## src/rtl/uart_pkg.sv

```systemverilog
// Shared types for the oversampling UART receiver: FSM states, parity codes
// and the word record that carries data together with its status flags.
package uart_pkg;

    localparam int WORD_DATA_W = 9;

    localparam logic [1:0] PAR_NONE = 2'd0;
    localparam logic [1:0] PAR_ODD  = 2'd1;
    localparam logic [1:0] PAR_EVEN = 2'd2;

    typedef enum logic [2:0] {
        IDLE,
        START,
        DATA,
        PARITY,
        STOP,
        BRK_WAIT
    } rx_state_t;

    // Data is sized for the widest supported frame; narrower frames zero-extend.
    typedef struct packed {
        logic                   brk;
        logic                   frame_err;
        logic                   parity_err;
        logic [WORD_DATA_W-1:0] data;
    } rx_word_t;

    function automatic logic maj3(input logic a, input logic b, input logic c);
        return (a & b) | (a & c) | (b & c);
    endfunction

endpackage

```

## src/rtl/uart_sync_fifo.sv

```systemverilog
// First-word-fall-through FIFO of received words; a push into a full FIFO is
// accepted only when a pop happens in the same cycle.
module uart_sync_fifo
    import uart_pkg::*;
#(
    parameter int DEPTH = 8
) (
    input  logic     clk,
    input  logic     rst_n,
    input  logic     push,
    input  logic     pop,
    input  rx_word_t wdata,
    output rx_word_t rdata,
    output logic     empty,
    output logic     full
);

    localparam int AW = (DEPTH > 1) ? $clog2(DEPTH) : 1;

    rx_word_t        mem [DEPTH];
    logic [AW-1:0]   wr_ptr;
    logic [AW-1:0]   rd_ptr;
    logic [AW:0]     count;
    logic            do_push;
    logic            do_pop;

    assign empty   = (count == '0);
    assign full    = (count == (AW+1)'(DEPTH));
    assign do_pop  = pop && !empty;
    assign do_push = push && (!full || do_pop);
    assign rdata   = mem[rd_ptr];

    always_ff @(posedge clk) begin
        if (do_push) begin
            mem[wr_ptr] <= wdata;
        end
    end

    always_ff @(posedge clk or negedge rst_n) begin
        if (!rst_n) begin
            wr_ptr <= '0;
            rd_ptr <= '0;
            count  <= '0;
        end else begin
            if (do_push) begin
                wr_ptr <= (wr_ptr == AW'(DEPTH - 1)) ? '0 : wr_ptr + AW'(1);
            end
            if (do_pop) begin
                rd_ptr <= (rd_ptr == AW'(DEPTH - 1)) ? '0 : rd_ptr + AW'(1);
            end
            case ({do_push, do_pop})
                2'b10:   count <= count + (AW+1)'(1);
                2'b01:   count <= count - (AW+1)'(1);
                default: count <= count;
            endcase
        end
    end

endmodule

```

## src/rtl/uart_rx_os.sv

```systemverilog
// Oversampling UART receiver with majority-vote sampling, parity/framing/break
// flags and a valid/ready output; UART_RX_FIFO_EN selects a FIFO over one register.
module uart_rx_os
    import uart_pkg::*;
#(
    parameter int DATA_BITS  = 8,
    parameter int OSR        = 16,
    parameter int DIV_W      = 16,
    parameter int FIFO_DEPTH = 8
) (
    input  logic                 clk,
    input  logic                 rst_n,
    input  logic                 rx,
    input  logic [DIV_W-1:0]     cfg_div,
    input  logic [1:0]           cfg_parity,
    input  logic                 cfg_stop2,
    output logic [DATA_BITS-1:0] rx_data,
    output logic                 rx_parity_err,
    output logic                 rx_frame_err,
    output logic                 rx_break,
    output logic                 rx_valid,
    input  logic                 rx_ready,
    output logic                 rx_overrun,
    output rx_state_t            rx_state
);

    localparam int S_W  = $clog2(OSR);
    localparam int BI_W = (DATA_BITS > 1) ? $clog2(DATA_BITS) : 1;

    localparam logic [S_W-1:0]  S_A     = S_W'(OSR/2 - 1);
    localparam logic [S_W-1:0]  S_B     = S_W'(OSR/2);
    localparam logic [S_W-1:0]  S_C     = S_W'(OSR/2 + 1);
    localparam logic [S_W-1:0]  S_LAST  = S_W'(OSR - 1);
    localparam logic [BI_W-1:0] BI_LAST = BI_W'(DATA_BITS - 1);

    logic                 rx_meta;
    logic                 rxs;
    rx_state_t            state;
    logic [DIV_W-1:0]     tick_cnt;
    logic [DIV_W-1:0]     div_q;
    logic [1:0]           parity_q;
    logic                 stop2_q;
    logic [S_W-1:0]       s_cnt;
    logic [1:0]           samp;
    logic                 bit_q;
    logic [DATA_BITS-1:0] shreg;
    logic [BI_W-1:0]      bit_idx;
    logic                 stop_idx;
    logic                 par_err_q;
    logic                 frame_err_q;
    logic                 all_zero;
    logic                 push_q;
    rx_word_t             word_new;

    logic tick;
    logic dec;
    logic adv;
    logic maj;
    logic par_en;
    logic brk_now;

    always_ff @(posedge clk or negedge rst_n) begin
        if (!rst_n) begin
            rx_meta <= 1'b1;
            rxs     <= 1'b1;
        end else begin
            rx_meta <= rx;
            rxs     <= rx_meta;
        end
    end

    // Ticks only run while a frame is in progress; idle holds the divider at 0.
    assign tick    = (state != IDLE) && (state != BRK_WAIT) && (tick_cnt == div_q);
    assign dec     = tick && (s_cnt == S_C);
    assign adv     = tick && (s_cnt == S_LAST);
    assign maj     = maj3(samp[0], samp[1], rxs);
    assign par_en  = (parity_q == PAR_ODD) || (parity_q == PAR_EVEN);
    assign brk_now = all_zero && !maj;

    always_ff @(posedge clk or negedge rst_n) begin
        if (!rst_n) begin
            state       <= IDLE;
            tick_cnt    <= '0;
            div_q       <= '0;
            parity_q    <= PAR_NONE;
            stop2_q     <= 1'b0;
            s_cnt       <= '0;
            samp        <= 2'b11;
            bit_q       <= 1'b1;
            shreg       <= '0;
            bit_idx     <= '0;
            stop_idx    <= 1'b0;
            par_err_q   <= 1'b0;
            frame_err_q <= 1'b0;
            all_zero    <= 1'b0;
            push_q      <= 1'b0;
            word_new    <= '0;
        end else begin
            push_q <= 1'b0;

            if (state == IDLE || state == BRK_WAIT || tick) begin
                tick_cnt <= '0;
            end else begin
                tick_cnt <= tick_cnt + DIV_W'(1);
            end

            if (tick) begin
                s_cnt <= (s_cnt == S_LAST) ? '0 : s_cnt + S_W'(1);
                if (s_cnt == S_A) samp[0] <= rxs;
                if (s_cnt == S_B) samp[1] <= rxs;
            end

            case (state)
                IDLE: begin
                    if (!rxs) begin
                        state       <= START;
                        s_cnt       <= '0;
                        div_q       <= cfg_div;
                        parity_q    <= cfg_parity;
                        stop2_q     <= cfg_stop2;
                        bit_idx     <= '0;
                        stop_idx    <= 1'b0;
                        par_err_q   <= 1'b0;
                        frame_err_q <= 1'b0;
                        all_zero    <= 1'b1;
                    end
                end
                START: begin
                    if (dec) bit_q <= maj;
                    if (adv) state <= bit_q ? IDLE : DATA;
                end
                DATA: begin
                    if (dec) begin
                        shreg    <= {maj, shreg[DATA_BITS-1:1]};
                        all_zero <= all_zero & ~maj;
                    end
                    if (adv) begin
                        if (bit_idx == BI_LAST) begin
                            state <= par_en ? PARITY : STOP;
                        end else begin
                            bit_idx <= bit_idx + BI_W'(1);
                        end
                    end
                end
                PARITY: begin
                    if (dec) begin
                        par_err_q <= (parity_q == PAR_ODD) ? (maj == ^shreg) : (maj == ~^shreg);
                        all_zero  <= all_zero & ~maj;
                    end
                    if (adv) state <= STOP;
                end
                STOP: begin
                    // The last stop bit ends the frame at its centre so the next start edge is not missed.
                    if (dec) begin
                        if (stop_idx == stop2_q) begin
                            push_q              <= 1'b1;
                            word_new.brk        <= brk_now;
                            word_new.frame_err  <= frame_err_q | ~maj;
                            word_new.parity_err <= par_err_q;
                            word_new.data       <= WORD_DATA_W'(shreg);
                            state               <= brk_now ? BRK_WAIT : IDLE;
                        end else begin
                            frame_err_q <= frame_err_q | ~maj;
                            all_zero    <= all_zero & ~maj;
                        end
                    end
                    if (adv) stop_idx <= 1'b1;
                end
                BRK_WAIT: begin
                    if (rxs) state <= IDLE;
                end
                default: state <= IDLE;
            endcase
        end
    end

    // Handshake: a word transfers on any cycle with rx_valid && rx_ready; while
    // rx_valid is high and rx_ready low, rx_data and the flags hold steady.
    rx_word_t out_word;
    logic     out_valid;
    logic     ovr_q;

`ifdef UART_RX_FIFO_EN
    rx_word_t fifo_q;
    logic     fifo_empty;
    logic     fifo_full;

    uart_sync_fifo #(
        .DEPTH (FIFO_DEPTH)
    ) u_fifo (
        .clk   (clk),
        .rst_n (rst_n),
        .push  (push_q),
        .pop   (rx_ready && !fifo_empty),
        .wdata (word_new),
        .rdata (fifo_q),
        .empty (fifo_empty),
        .full  (fifo_full)
    );

    assign out_valid = !fifo_empty;
    assign out_word  = out_valid ? fifo_q : '0;

    always_ff @(posedge clk or negedge rst_n) begin
        if (!rst_n) begin
            ovr_q <= 1'b0;
        end else begin
            ovr_q <= push_q && fifo_full && !rx_ready;
        end
    end
`else
    localparam int unused_fifo_depth = FIFO_DEPTH;

    rx_word_t hold_q;
    logic     hold_v;
    logic     pop;

    assign pop       = hold_v && rx_ready;
    assign out_valid = hold_v;
    assign out_word  = hold_q;

    always_ff @(posedge clk or negedge rst_n) begin
        if (!rst_n) begin
            hold_q <= '0;
            hold_v <= 1'b0;
            ovr_q  <= 1'b0;
        end else begin
            ovr_q <= push_q && hold_v && !pop;
            if (push_q && (!hold_v || pop)) begin
                hold_q <= word_new;
                hold_v <= 1'b1;
            end else if (pop) begin
                hold_v <= 1'b0;
            end
        end
    end
`endif

    rx_word_t unused_word;
    assign unused_word = out_word;

    assign rx_data       = out_word.data[DATA_BITS-1:0];
    assign rx_parity_err = out_word.parity_err;
    assign rx_frame_err  = out_word.frame_err;
    assign rx_break      = out_word.brk;
    assign rx_valid      = out_valid;
    assign rx_overrun    = ovr_q;
    assign rx_state      = state;

endmodule

```

## config.mk

```make
export PLATFORM = asap7
export DESIGN_NAME = uart_rx_os
export DESIGN_NICKNAME = d
export VERILOG_FILES = /design/src/rtl/uart_pkg.sv /design/src/rtl/uart_sync_fifo.sv /design/src/rtl/uart_rx_os.sv
export SDC_FILE = /design/constraint.sdc
export NUM_CORES = 1
export LEC_CHECK = 0
export BUFFER_PORTS_ARGS = -buffer_cell BUFx4_ASAP7_75t_R
export CELL_PAD_IN_SITES_DETAIL_PLACEMENT = 1
export CELL_PAD_IN_SITES_GLOBAL_PLACEMENT = 1
export CORE_ASPECT_RATIO = 0.75
export CORE_MARGIN = 2.5
export CORE_UTILIZATION = 25
export CORNER = WC
export DETAILED_ROUTE_END_ITERATION = 7
export PLACE_DENSITY_LB_ADDON = 0.1
export RECOVER_POWER = 50
export SLEW_MARGIN = 20
export SYNTH_ARGS = -nofsm -noshare
export SYNTH_HDL_FRONTEND = slang
export SYNTH_SLANG_ARGS = --single-unit
export TNS_END_PERCENT = 10
```

## constraint.sdc

```tcl
# times in ps, capacitances in fF
create_clock -name clk -period 490 [get_ports clk]
set_input_delay 147 -clock clk [delete_from_list [all_inputs] [get_ports clk]]
set_output_delay 147 -clock clk [all_outputs]
set_load 1 [all_outputs]
```

Word-level counts from Yosys, hierarchy flattened. Index checks and enable logic that the tools add are counted.

Bits in registers: 87. Bits of input ports: 23. Output and inout bits: 16. Logic and storage cells: 148.

Add/sub/neg operators: 3. Eq/ne operators: 30. Mux-type cells: 40. Bitwise logic cells: 9. Reduce and logical (&&, ||, !) cells: 38.

Operators by type and width (number): $mux 3 (13); $ne 2x2->1 const B (12); $pmux 3 s6 (1); $add 16x1->16 const B (1); $eq 16x16->1 (1); $mux 16 (1); $mux 4 (4); $mux 1 (15); $eq 4x4->1 const B (3); $reduce_and 2->1 (5); $eq 3x3->1 const B (3); $logic_and 1x1->1 (9); $reduce_and 3->1 (3); $reduce_and 4->1 (2); $reduce_and 8->1 (1); $reduce_bool 2->1 (4); $reduce_xnor 8->1 (1); $reduce_xor 8->1 (1); $eq 3x2->1 const B (2); $pmux 1 s2 (3); $pmux 3 s2 (1); $reduce_bool 3->1 (2); $reduce_and 5->1 (1); $add 4x1->4 const B (1); 17 further kinds (30).

Logic depth before layout (Yosys ltp). Gate-level depths: netlist (run 1).

Word-level depth: 9. Mapped depth: 9. Depth with buffers taken out: 7.

Worst setup path after synthesis (run 1). Ideal clock, no wire load.

Path type: register to register. Start: register tick_cnt[0]. End: register tick_cnt[15]. Library setup time: 33.4 ps. Arrival: 527.9 ps. Required time: 456.6 ps. Slack: -71.3 ps. Stages on the path, launching flop included: 8. Buffers on the path: 0. Period minus slack after synthesis: 561.3 ps. Cell sequence: DFFASRHQNx1 > OR5x2 > OR5x2 > OR4x1 > OR2x6 > NOR2x2 > XNOR2x1 > AND2x4.

Cells in the longest elaborated chain, start to end: 4. Elaborated cells between the ends (all ways): 5. Classes of those cells: 1 x add/sub; 1 x eq/ne; 1 x mux; 2 x reduce/logical.

Ends and longest elaborated chain: start: declaration (line uart_rx_os.sv:39) `logic [DIV_W-1:0] tick_cnt;`; start signal: assignment (line uart_rx_os.sv:104) `tick_cnt <= tick_cnt + DIV_W'(1);`; parallel branches: the longest is 3 deep, another holds $add 16x1->16; $mux 16 (*) (line uart_rx_os.sv:101) `if (state == IDLE || state == BRK_WAIT || tick) begin`.

Mark *: on every way between the ends. A chain may end at the register's enable or synchronous reset.

Worst setup path in the final report (run 1).
Start: register div_q[13]. End: register bit_idx[2].

Cells in the longest elaborated chain, start to end: 5.

Ends and longest elaborated chain: start: declaration (line uart_rx_os.sv:40) `logic [DIV_W-1:0] div_q;`; start signal: assignment (line uart_rx_os.sv:118) `div_q <= cfg_div;`; $eq 16x16->1 (line uart_rx_os.sv:73) `assign tick = (state != IDLE) && (state != BRK_WAIT) && (tick_cnt == div_q);`; $logic_and 1x1->1 (line uart_rx_os.sv:73); $logic_and 1x1->1 (line uart_rx_os.sv:75) `assign adv = tick && (s_cnt == S_LAST);`; $ne 2x2->1 (no source line); $reduce_and 4->1 (no source line); end signal: assignment (line uart_rx_os.sv:141) `bit_idx <= bit_idx + BI_W'(1);`; end: declaration (line uart_rx_os.sv:47) `logic [BI_W-1:0] bit_idx;`.

No other way between the ends.

==> flow_metrics.tcl, run 1 <==
set metrics [dict create \
    final_cell_mix "DFFASRHQNx1, TIEHIx1, BUFx2" \
    numCtsBuffers 9 \
    yosysUniqueCellTypes 32 \
    worstSetupStartpointType "register" \
    finalCriticalPeriod_ps 541 \
    synth_warnings 1 \
    nets 621 \
    worstSetupStartpoint "div_q[13]$_DFFE_PN0P_" \
    cp_data_required_time_ps 555 \
    crit_arrival_ps 606 \
    violations "setup timing" \
    dieHeight_um 18.8 \
    syn_area_um2 63.7 \
    syn_inst 402 \
    hold_viol_final 0 \
    dieArea_um2 441 \
    port_buffers 38 \
    async_flop_share 1.00 \
    post-route-util 0.328 \
    wl_m3_um 587 \
    grt_overflow 0 \
    m2_length_um 664 \
    cts_tree "built" \
    gp_congestion 0.523 \
    cap_violations 0 \
    core_area_um2 248 \
    initial_core_util 0.257 \
    syn_avg_cell_area_um2 0.158 \
    finalWirelength_um 1380 \
    rows 50 \
    io_pins 39 \
    antenna_left 0 \
    reg2reg_depth 8 \
    slew_violations 0 \
    worst_clock_skew_ps 7.99 \
    drtIter0Drc 109 \
    place_hpwl_um 1050 \
    r2r_start "div_q[13]$_DFFE_PN0P_" \
    critPathCaptureType "register" \
    pre_cts_slack_ps -60.2 \
    diodes 0 \
    critical_path_class "register to register" \
    vias 4210 \
    vias_per_cell 5.99 \
    wl_m4_um 69 \
    tightest_slew_ps 257 \
    clkSlewWorstSetupHoldPaths_ps 40 \
    drc 0 \
    grt_max_degree 38 \
    placed_area_um2 78.8 \
    cts-htree-levels 3 \
    synth_ff_type "DFFASRHQNx1" \
    setup_viol 45 \
    dr.pass1.iters 3 \
    grt_pass1_vias 4093 \
    grt_usage 0.0389 \
    p_per_area_nw_per_um2 3210 \
    clockBufferDepth 2 \
    clk_latency_ps 98 \
    cts_root_buf "BUFx4" \
    drive_gt1_frac 0.386 \
    crit_path_end "bit_idx[2]$_DFFE_PN0P_" \
    rsz0062_at_grt "true" \
    clkSinkCount 87 \
    syn2layout_area_growth_pct 27.8 \
    wl_per_cell_um 1.96 \
    reg2reg_to "bit_idx[2]$_DFFE_PN0P_" \
    fin_crit_sh 1.10 \
    slew_headroom 0.196 \
    holdBufCountCts 0 \
    fin_area_um2 81.4 \
    grt_pass1_wl_um 2190 \
    cp_max_fo 4 \
    chipWidth_um 23.4 \
    p_leak_nw 949 \
    max_freq_ghz 1.85 \
    power_mw 0.261 \
    ir_drop_mv 1.13 \
    outcome "finished, violations left" \
    min-delay-start "rx" \
    seq_area_frac_synth 0.518 \
    worst_slack_ps -51.3 \
    hold_ws_ps 56.7 \
    ys_seq_elements 87 \
    hold_class "input port to register" \
    rrSetupSlack_ps -51 \
]
==> how the worst min path moves through the flow <==
stage	to	slack, ps	cells past startpoint
finish	rx_meta$_DFF_PN1_	57	1
detailed placement	rxs$_DFF_PN1_	68	1
global route	rx_meta$_DFF_PN1_	45	1
CTS	rx_meta$_DFF_PN1_	49	1
floorplan	rxs$_DFF_PN1_	67	1
global placement	rxs$_DFF_PN1_	68	1
==> metrics by stage <==
| stage | std cells | TNS (ps) |
|---|---|---|
| after floorplan | 488 | -1358 |
| after global placement | 683 | -1685 |
| after detailed placement | 683 | -1902 |
| after CTS | 702 | -2028 |
| after global routing | 703 | -2517 |
| final | 703 | -1476 |
==> flip-flops by register name (all words and copies together) (netlist names), 2 cells and up <==
signal    count
samp          2
rx_state      3
rx_data       8
word_new     11
s_cnt         4
tick_cnt     16
parity_q      2
bit_idx       3
div_q        16
shreg         8
==> synth_stat cells, types with 4 or more instances <==
master | instances | area share
OR5x1 | 4 | 0.0073
OAI21x1 | 9 | 0.016
OR3x1 | 14 | 0.019
NOR2x1 | 22 | 0.030
OR2x2 | 6 | 0.0082
NAND2x1 | 30 | 0.041
INVx1 | 31 | 0.021
AO21x1 | 26 | 0.036
OR4x1 | 12 | 0.019
XOR2x2 | 22 | 0.055
AND3x1 | 17 | 0.023
AND2x2 | 28 | 0.038
XNOR2x2 | 8 | 0.020
OA21x2 | 23 | 0.037
DFFASRHQNx1 | 87 | 0.52
AND3x2 | 4 | 0.0064
BUFx2 | 14 | 0.016
AOI21x1 | 23 | 0.042
==> power breakdown <==
group	total, mW	internal [mW]	switching (mW)
Combinational	0.0397	0.0220	0.0169
Clock	0.108	0.0476	0.0600
Sequential	0.114	0.110	0.00420
==> layer usage <==
layer | GRT usage | up-vias | part of all wire
M3 | 0.0655 | 127 | 0.43
M1 | - | 1645 | -
M5 | 0.0136 | 0 | 0.039
M4 | 0.0150 | 36 | 0.050
M2 | 0.0974 | 2402 | 0.48
M7 | 0 | - | 0
M6 | 0 | 0 | 0
==> layout make-up <==
cell class / instances / area [um2]
Tap cell: 100 / 2.92
Sequential cell: 87 / 33.0
Timing Repair Buffer: 116 / 10.1
Multi-Input combinational cell: 266 / 28.3
Inverter: 31 / 1.39
Clock buffer: 12 / 1.47
Fill cell: 1354 / 166
Tie cell: 87 / 3.81
Clock inverter: 4 / 0.423
==> critical path: stages, from the launching register on <==
cell,delay [ps]
DFFASRHQNx1,104
XOR2x2,47
OR4x1,63
OR5x1,72
OR2x2,51
BUFx6f,31
OR3x1,58
OR4x1,62
AOI21x1,20
==> cells by family (layout without fill, tap and decap cells) <==
family	count (synthesis)	in the layout	synth area share
simple gates	145	145	0.211
buf+inv	48	163	0.0414
xor+xnor	32	32	0.0811
flops	87	87	0.518
other cells	1	87	0.000687
compound gates	89	89	0.148
==> what timing repair did <==
item	4_1_cts	5_1_grt
gates resized for setup	18	6
gates cloned	0	0
setup buffers	3	1
endpoints found under the setup margin	52	54
pin swaps	14	6
Note: power is estimated with default switching activity, not from simulation.
==> run 2: changes to the inputs <==
ABC_AREA = 1   (was default)
CTS_BUF_LIST = BUFx16f_ASAP7_75t_R   (was default)
==> flow_metrics.tcl, run 2 <==
set metrics [dict create \
    critical_path_class "register to register" \
    dieHeight_um 19.7 \
    initial_core_util 0.257 \
    cp_max_fo 8 \
    worstSetupStartpoint "tick_cnt[12]$_DFF_PN0_" \
    slew_headroom 0.0306 \
    placed_area_um2 86.0 \
    worst_slack_ps 17.8 \
    pwr-share-comb 0.164 \
    min-delay-start "rx_meta$_DFF_PN1_" \
    ir_drop_mv 1.74 \
    nets 698 \
    fin_area_um2 89.7 \
    synth_common_cells "DFFASRHQNx1, NOR2x1, INVx1, AO21x1, NAND2x1" \
    holdBufCountCts 0 \
    cts_tree "built" \
    antenna_left 0 \
    yosysTopAreaCellShare 0.458 \
    synth_warnings 1 \
    gp_congestion 0.530 \
    finalCriticalPeriod_ps 472 \
    rows 53 \
    clkSinkCount 87 \
    dr.pass1.iters 3 \
    yosysUniqueCellTypes 29 \
    netSwitchingPower_mw 0.105 \
    drtIter0Drc 104 \
    swShare 0.295 \
    p_leak_nw 990 \
    wl_per_cell_um 2.10 \
    fin_crit_sh 0.964 \
    synth_ff_type "DFFASRHQNx1" \
    fin_tns_setup_ps 0 \
    core_area_um2 280 \
    grt_max_degree 42 \
    sequentialPowerShare 0.346 \
    max_freq_ghz 2.12 \
    wl_m4_um 74 \
    clockBufferDepth 2 \
    syn_area_um2 72.0 \
    clkSlewWorstSetupHoldPaths_ps 17 \
    vias_per_cell 6.12 \
    syn2layout_area_growth_pct 24.5 \
    async_flop_share 1.00 \
    worst_clock_skew_ps 7.27 \
    slew_violations 0 \
    drc 0 \
    cp_data_required_time_ps 523 \
    critPathCaptureType "register" \
    hold_class "register to register" \
    diodes 0 \
    clkPwrFrac 0.490 \
    hold_viol_final 0 \
    m2_length_um 820 \
    crit_arrival_ps 505 \
    grt_pass1_vias 4725 \
    port_buffers 38 \
    fin_cells 786 \
    cts-htree-levels 3 \
    r2r_start "tick_cnt[12]$_DFF_PN0_" \
    grt_pass1_wl_um 2620 \
    synth_most_common_cell "DFFASRHQNx1" \
    wl_m3_um 709 \
    cts_root_buf "BUFx16f" \
    place_hpwl_um 1290 \
    rsz0062_at_grt "true" \
    final_cell_mix "DFFASRHQNx1, TIEHIx1, NOR2x1" \
    dp_cells 768 \
    grt_overflow 0 \
    ys_seq_elements 87 \
    vias 4807 \
    clk_latency_ps 69 \
    chipWidth_um 24.6 \
    tightest_slew_ps 310 \
    intPower_mw 0.249 \
    finalWirelength_um 1650 \
    power_mw 0.354 \
    worstSetupStartpointType "register" \
    synth.top_cells.by_area "DFFASRHQNx1, NOR2x1, AO21x1" \
    reg_top3 "div_q (16), tick_cnt (16), word_new (11)" \
    numCtsBuffers 9 \
    cap_violations 0 \
    io_pins 39 \
    outcome "complete, no violations" \
    drive_gt1_frac 0.265 \
    yosysTopAreaCell "DFFASRHQNx1" \
    pre_cts_slack_ps -23.0 \
    syn_inst 494 \
    setup_viol 0 \
    grt_usage 0.0426 \
    dieArea_um2 484 \
    p_per_area_nw_per_um2 3950 \
    seq_area_frac_synth 0.458 \
    syn_avg_cell_area_um2 0.146 \
]
==> run 2: cell count changes after synthesis, sizes merged, moves of 10 or more <==
cell / before / now
INV: 31 / 57
OA21: 23 / 4
NAND3: 0 / 15
XNOR2: 10 / 20
AO21: 26 / 50
OR4: 12 / 2
AOI21: 23 / 11
AND2: 29 / 14
NOR2: 23 / 75
OAI21: 9 / 27
NAND2: 30 / 45
==> run 2: final cells by class <==
class | instances | area [um2]
fill | 1531 | 190
tap | 106 | 3.09
tie | 87 | 3.81
inverter | 57 | 2.62
clock inverter | 7 | 0.496
timing repair buffer | 98 | 8.47
sequential | 87 | 33.0
multi-input combinational | 335 | 35.3
clock buffer | 9 | 2.89
==> run 2: final timing paths <==
kind                            slack (ps)                       to  cells past startpoint
worst max-delay path                    18  rx_state[1]$_DFFE_PN0P_                     10
worst min-delay path                    67            rxs$_DFF_PN1_                      1
worst max register to register          18  rx_state[1]$_DFFE_PN0P_                     10
worst min register to register          67            rxs$_DFF_PN1_                      1
max in group asynchronous              143     div_q[9]$_DFFE_PN0P_                      2
min in group asynchronous              146     rx_overrun$_DFF_PN0_                      1
==> run 2: cells by family after synthesis <==
family / Yosys count / share of synthesized area
buffers and inverters: 71 / 0.0516
adder cells (fa/ha/maj): 1 / 0.00182
XOR/XNOR: 40 / 0.0903
flip-flops: 87 / 0.458
AND/OR/NAND/NOR: 200 / 0.265
other: 1 / 0.000608
AO/OA/AOI/OAI: 94 / 0.132
==> run 2: timing repair <==
action                                  CTS  global route
endpoints found under the setup margin    8            12
resized for setup                         1             9
pin swaps                                 0             1
cloned                                    0             0
setup buffers                             1             1
==> run 2: metal layers <==
metal | up-vias | share of wire | GRT usage
M7 | - | 0 | 0
M6 | 0 | 0 | 0
M5 | 0 | 0.030 | 0.0118
M4 | 44 | 0.045 | 0.0136
M3 | 133 | 0.43 | 0.0735
M2 | 2787 | 0.50 | 0.110
M1 | 1843 | - | -
==> run 2: power by group through the flow <==
stage	logic [mW]	registers [mW]	clock network (mW)
floorplan	0.0382	0.127	0
global route	0.0617	0.123	0.183
CTS	0.0589	0.123	0.178
global placement	0.0586	0.125	0
detailed placement	0.0585	0.125	0
finish	0.0580	0.123	0.174
==> run 2: metrics by stage <==
stage          utilization  hold slack [ps]
6_report             0.321             67.4
5_1_grt              0.321             69.6
4_1_cts              0.320             68.0
3_5_place_dp         0.308             68.2
3_3_place_gp         0.308             67.7
2_1_floorplan            -             67.2
==> run 2: critical path: stages, from the launching register on <==
cell and delay, ps:
DFFASRHQNx1 108, XNOR2x2 59, NAND2x1 17, NOR2x1 24, NAND2x2 20, NOR2x2 22
NAND2x2 23, AOI21x1 69, BUFx3 52, NAND3x1 21, NAND2x2 19
==> run 3: changes to the inputs <==
CORE_UTILIZATION = 45   (was 25)
==> flow_metrics.tcl, run 3 (synthesized netlist as in run 2, its figures left out) <==
set metrics [dict create \
    nets 687 \
    vias 4786 \
    gp_congestion 0.566 \
    num-fill-cells 1082 \
    dr.pass1.iters 2 \
    crit_arrival_ps 508 \
    setup_viol 0 \
    port_buffers 38 \
    dieArea_um2 313 \
    m4_usage 0.0194 \
    use_m3 0.109 \
    clkSlewWorstSetupHoldPaths_ps 17 \
    min-delay-start "rx_meta$_DFF_PN1_" \
    max_freq_ghz 2.11 \
    cts_root_buf "BUFx16f" \
    ir_drop_mv 1.70 \
    hold_viol_final 0 \
    syn2layout_area_growth_pct 22.0 \
    slew_headroom -0.0848 \
    outcome "finished, violations left" \
    cp_max_fo 6 \
    reg_top3 "div_q (16), tick_cnt (16), word_new (11)" \
    pre_cts_slack_ps 5.12 \
    cpMaxStageDelayCell "DFFASRHQNx1" \
    rows 39 \
    hold_class "register to register" \
    critPathCaptureType "register" \
    hold_ws_ps 70.2 \
    cts_tree "built" \
    post-route-util 0.574 \
    busiest_layer "M2" \
    finalCriticalPeriod_ps 473 \
    vias_per_cell 6.42 \
    whs_endpoint "rxs$_DFF_PN1_" \
    fin_crit_sh 0.966 \
    grt_pass1_wl_um 2340 \
    p_per_area_nw_per_um2 3950 \
    rsz0062_at_grt "true" \
    r2r_start "rx_state[2]$_DFFE_PN0P_" \
    clkSinkCount 87 \
    violations "slew limit" \
    dieHeight_um 16.0 \
    m2_usage 0.137 \
    cp_data_required_time_ps 524 \
    io_pins 39 \
    slew_violations 45 \
    grt_max_degree 45 \
    antenna_left 0 \
    worst_clock_skew_ps 6.54 \
    diodes 0 \
    worst_slack_ps 16.6 \
    path_common_cell "AND2x2" \
    min_path_cells 1 \
    reg2reg_depth 9 \
    power_mw 0.347 \
    wl_per_cell_um 1.98 \
    grt_usage 0.0580 \
    clockBufferDepth 2 \
    drive_gt1_frac 0.253 \
    worstSetupStartpointType "register" \
    drc 0 \
    initial_core_util 0.471 \
    critical_path_class "register to register" \
    numCtsBuffers 9 \
    rrSetupSlack_ps 17 \
    path_delay_family "simple AND/OR/NAND/NOR gates" \
    tightest_slew_ps 347 \
    grt_overflow 0 \
    core_area_um2 153 \
    clk_latency_ps 68 \
    cp_cell_sequence "INVx4, BUFx2, AND3x1, NAND2x1, AND2x2, INVx1, OAI21x1, AND2x2, AOI21x1" \
    place_hpwl_um 1160 \
    cts-htree-levels 3 \
    reg2reg_to "all_zero$_DFFE_PN0P_" \
    cap_violations 0 \
    p_leak_nw 969 \
    path_buf_inv 3 \
    fin_tns_setup_ps 0 \
    drtIter0Drc 116 \
    final_cell_mix "DFFASRHQNx1, TIEHIx1, NOR2x1" \
    slowest_delay_ps 130 \
    finalWirelength_um 1470 \
    chipWidth_um 19.6 \
    grt_pass1_vias 4593 \
]
==> run 3: changes by cell type in the layout (fill, tap and decap cells not counted), moves of 2 or more <==
cell,delta
BUFx2,-6
BUFx3,-5
INVx1,-2
INVx2,+2
==> run 3: cell type report <==
cell class / instances / area (um2) / area share
Multi-Input combinational cell: 335 / 35.3 / 0.402
Timing Repair Buffer: 87 / 7.63 / 0.0868
Tap cell: 78 / 2.27 / 0.0259
Clock inverter: 5 / 0.335 / 0.00382
Tie cell: 87 / 3.81 / 0.0433
Sequential cell: 87 / 33.0 / 0.376
Inverter: 57 / 2.62 / 0.0299
Clock buffer: 9 / 2.89 / 0.0329
==> run 3: repair_timing <==
item,in CTS,in global routing
setup buffers,0,6
hold buffers,0,0
resized for setup,0,2
setup endpoints to repair,0,13
==> run 3: through the flow <==
stage	cell area (um2)	cells
finish	87.8	745
detailed placement	84.1	725
CTS	87.3	739
floorplan	75.8	580
global route	87.8	745
global placement	84.1	725
==> run 3: how the worst max path moves through the flow <==
stage                                    to  slack, ps                    start  cells after the start
finish                 all_zero$_DFFE_PN0P_         17  rx_state[2]$_DFFE_PN0P_                      9
detailed placement  rx_state[1]$_DFFE_PN0P_          5    tick_cnt[1]$_DFF_PN0_                     10
global route        rx_state[1]$_DFFE_PN0P_         -3    tick_cnt[0]$_DFF_PN0_                     10
global placement    rx_state[1]$_DFFE_PN0P_         14    tick_cnt[1]$_DFF_PN0_                     10
CTS                 rx_state[1]$_DFFE_PN0P_        0.2    tick_cnt[1]$_DFF_PN0_                     10
floorplan           rx_state[1]$_DFFE_PN0P_         17  rx_state[2]$_DFFE_PN0P_                      9
==> run 3: power by group <==
group | total, mW | internal, mW | switching [mW]
sequential | 0.123 | 0.118 | 0.00467
clock | 0.166 | 0.101 | 0.0649
combinational | 0.0581 | 0.0279 | 0.0295
==> run 3: per-layer routing <==
metal | vias up | routed length [um]
M5 | 0 | 50
M4 | 41 | 103
M7 | - | 0
M3 | 184 | 691
M6 | 0 | 0
M1 | 1818 | -
M2 | 2743 | 626
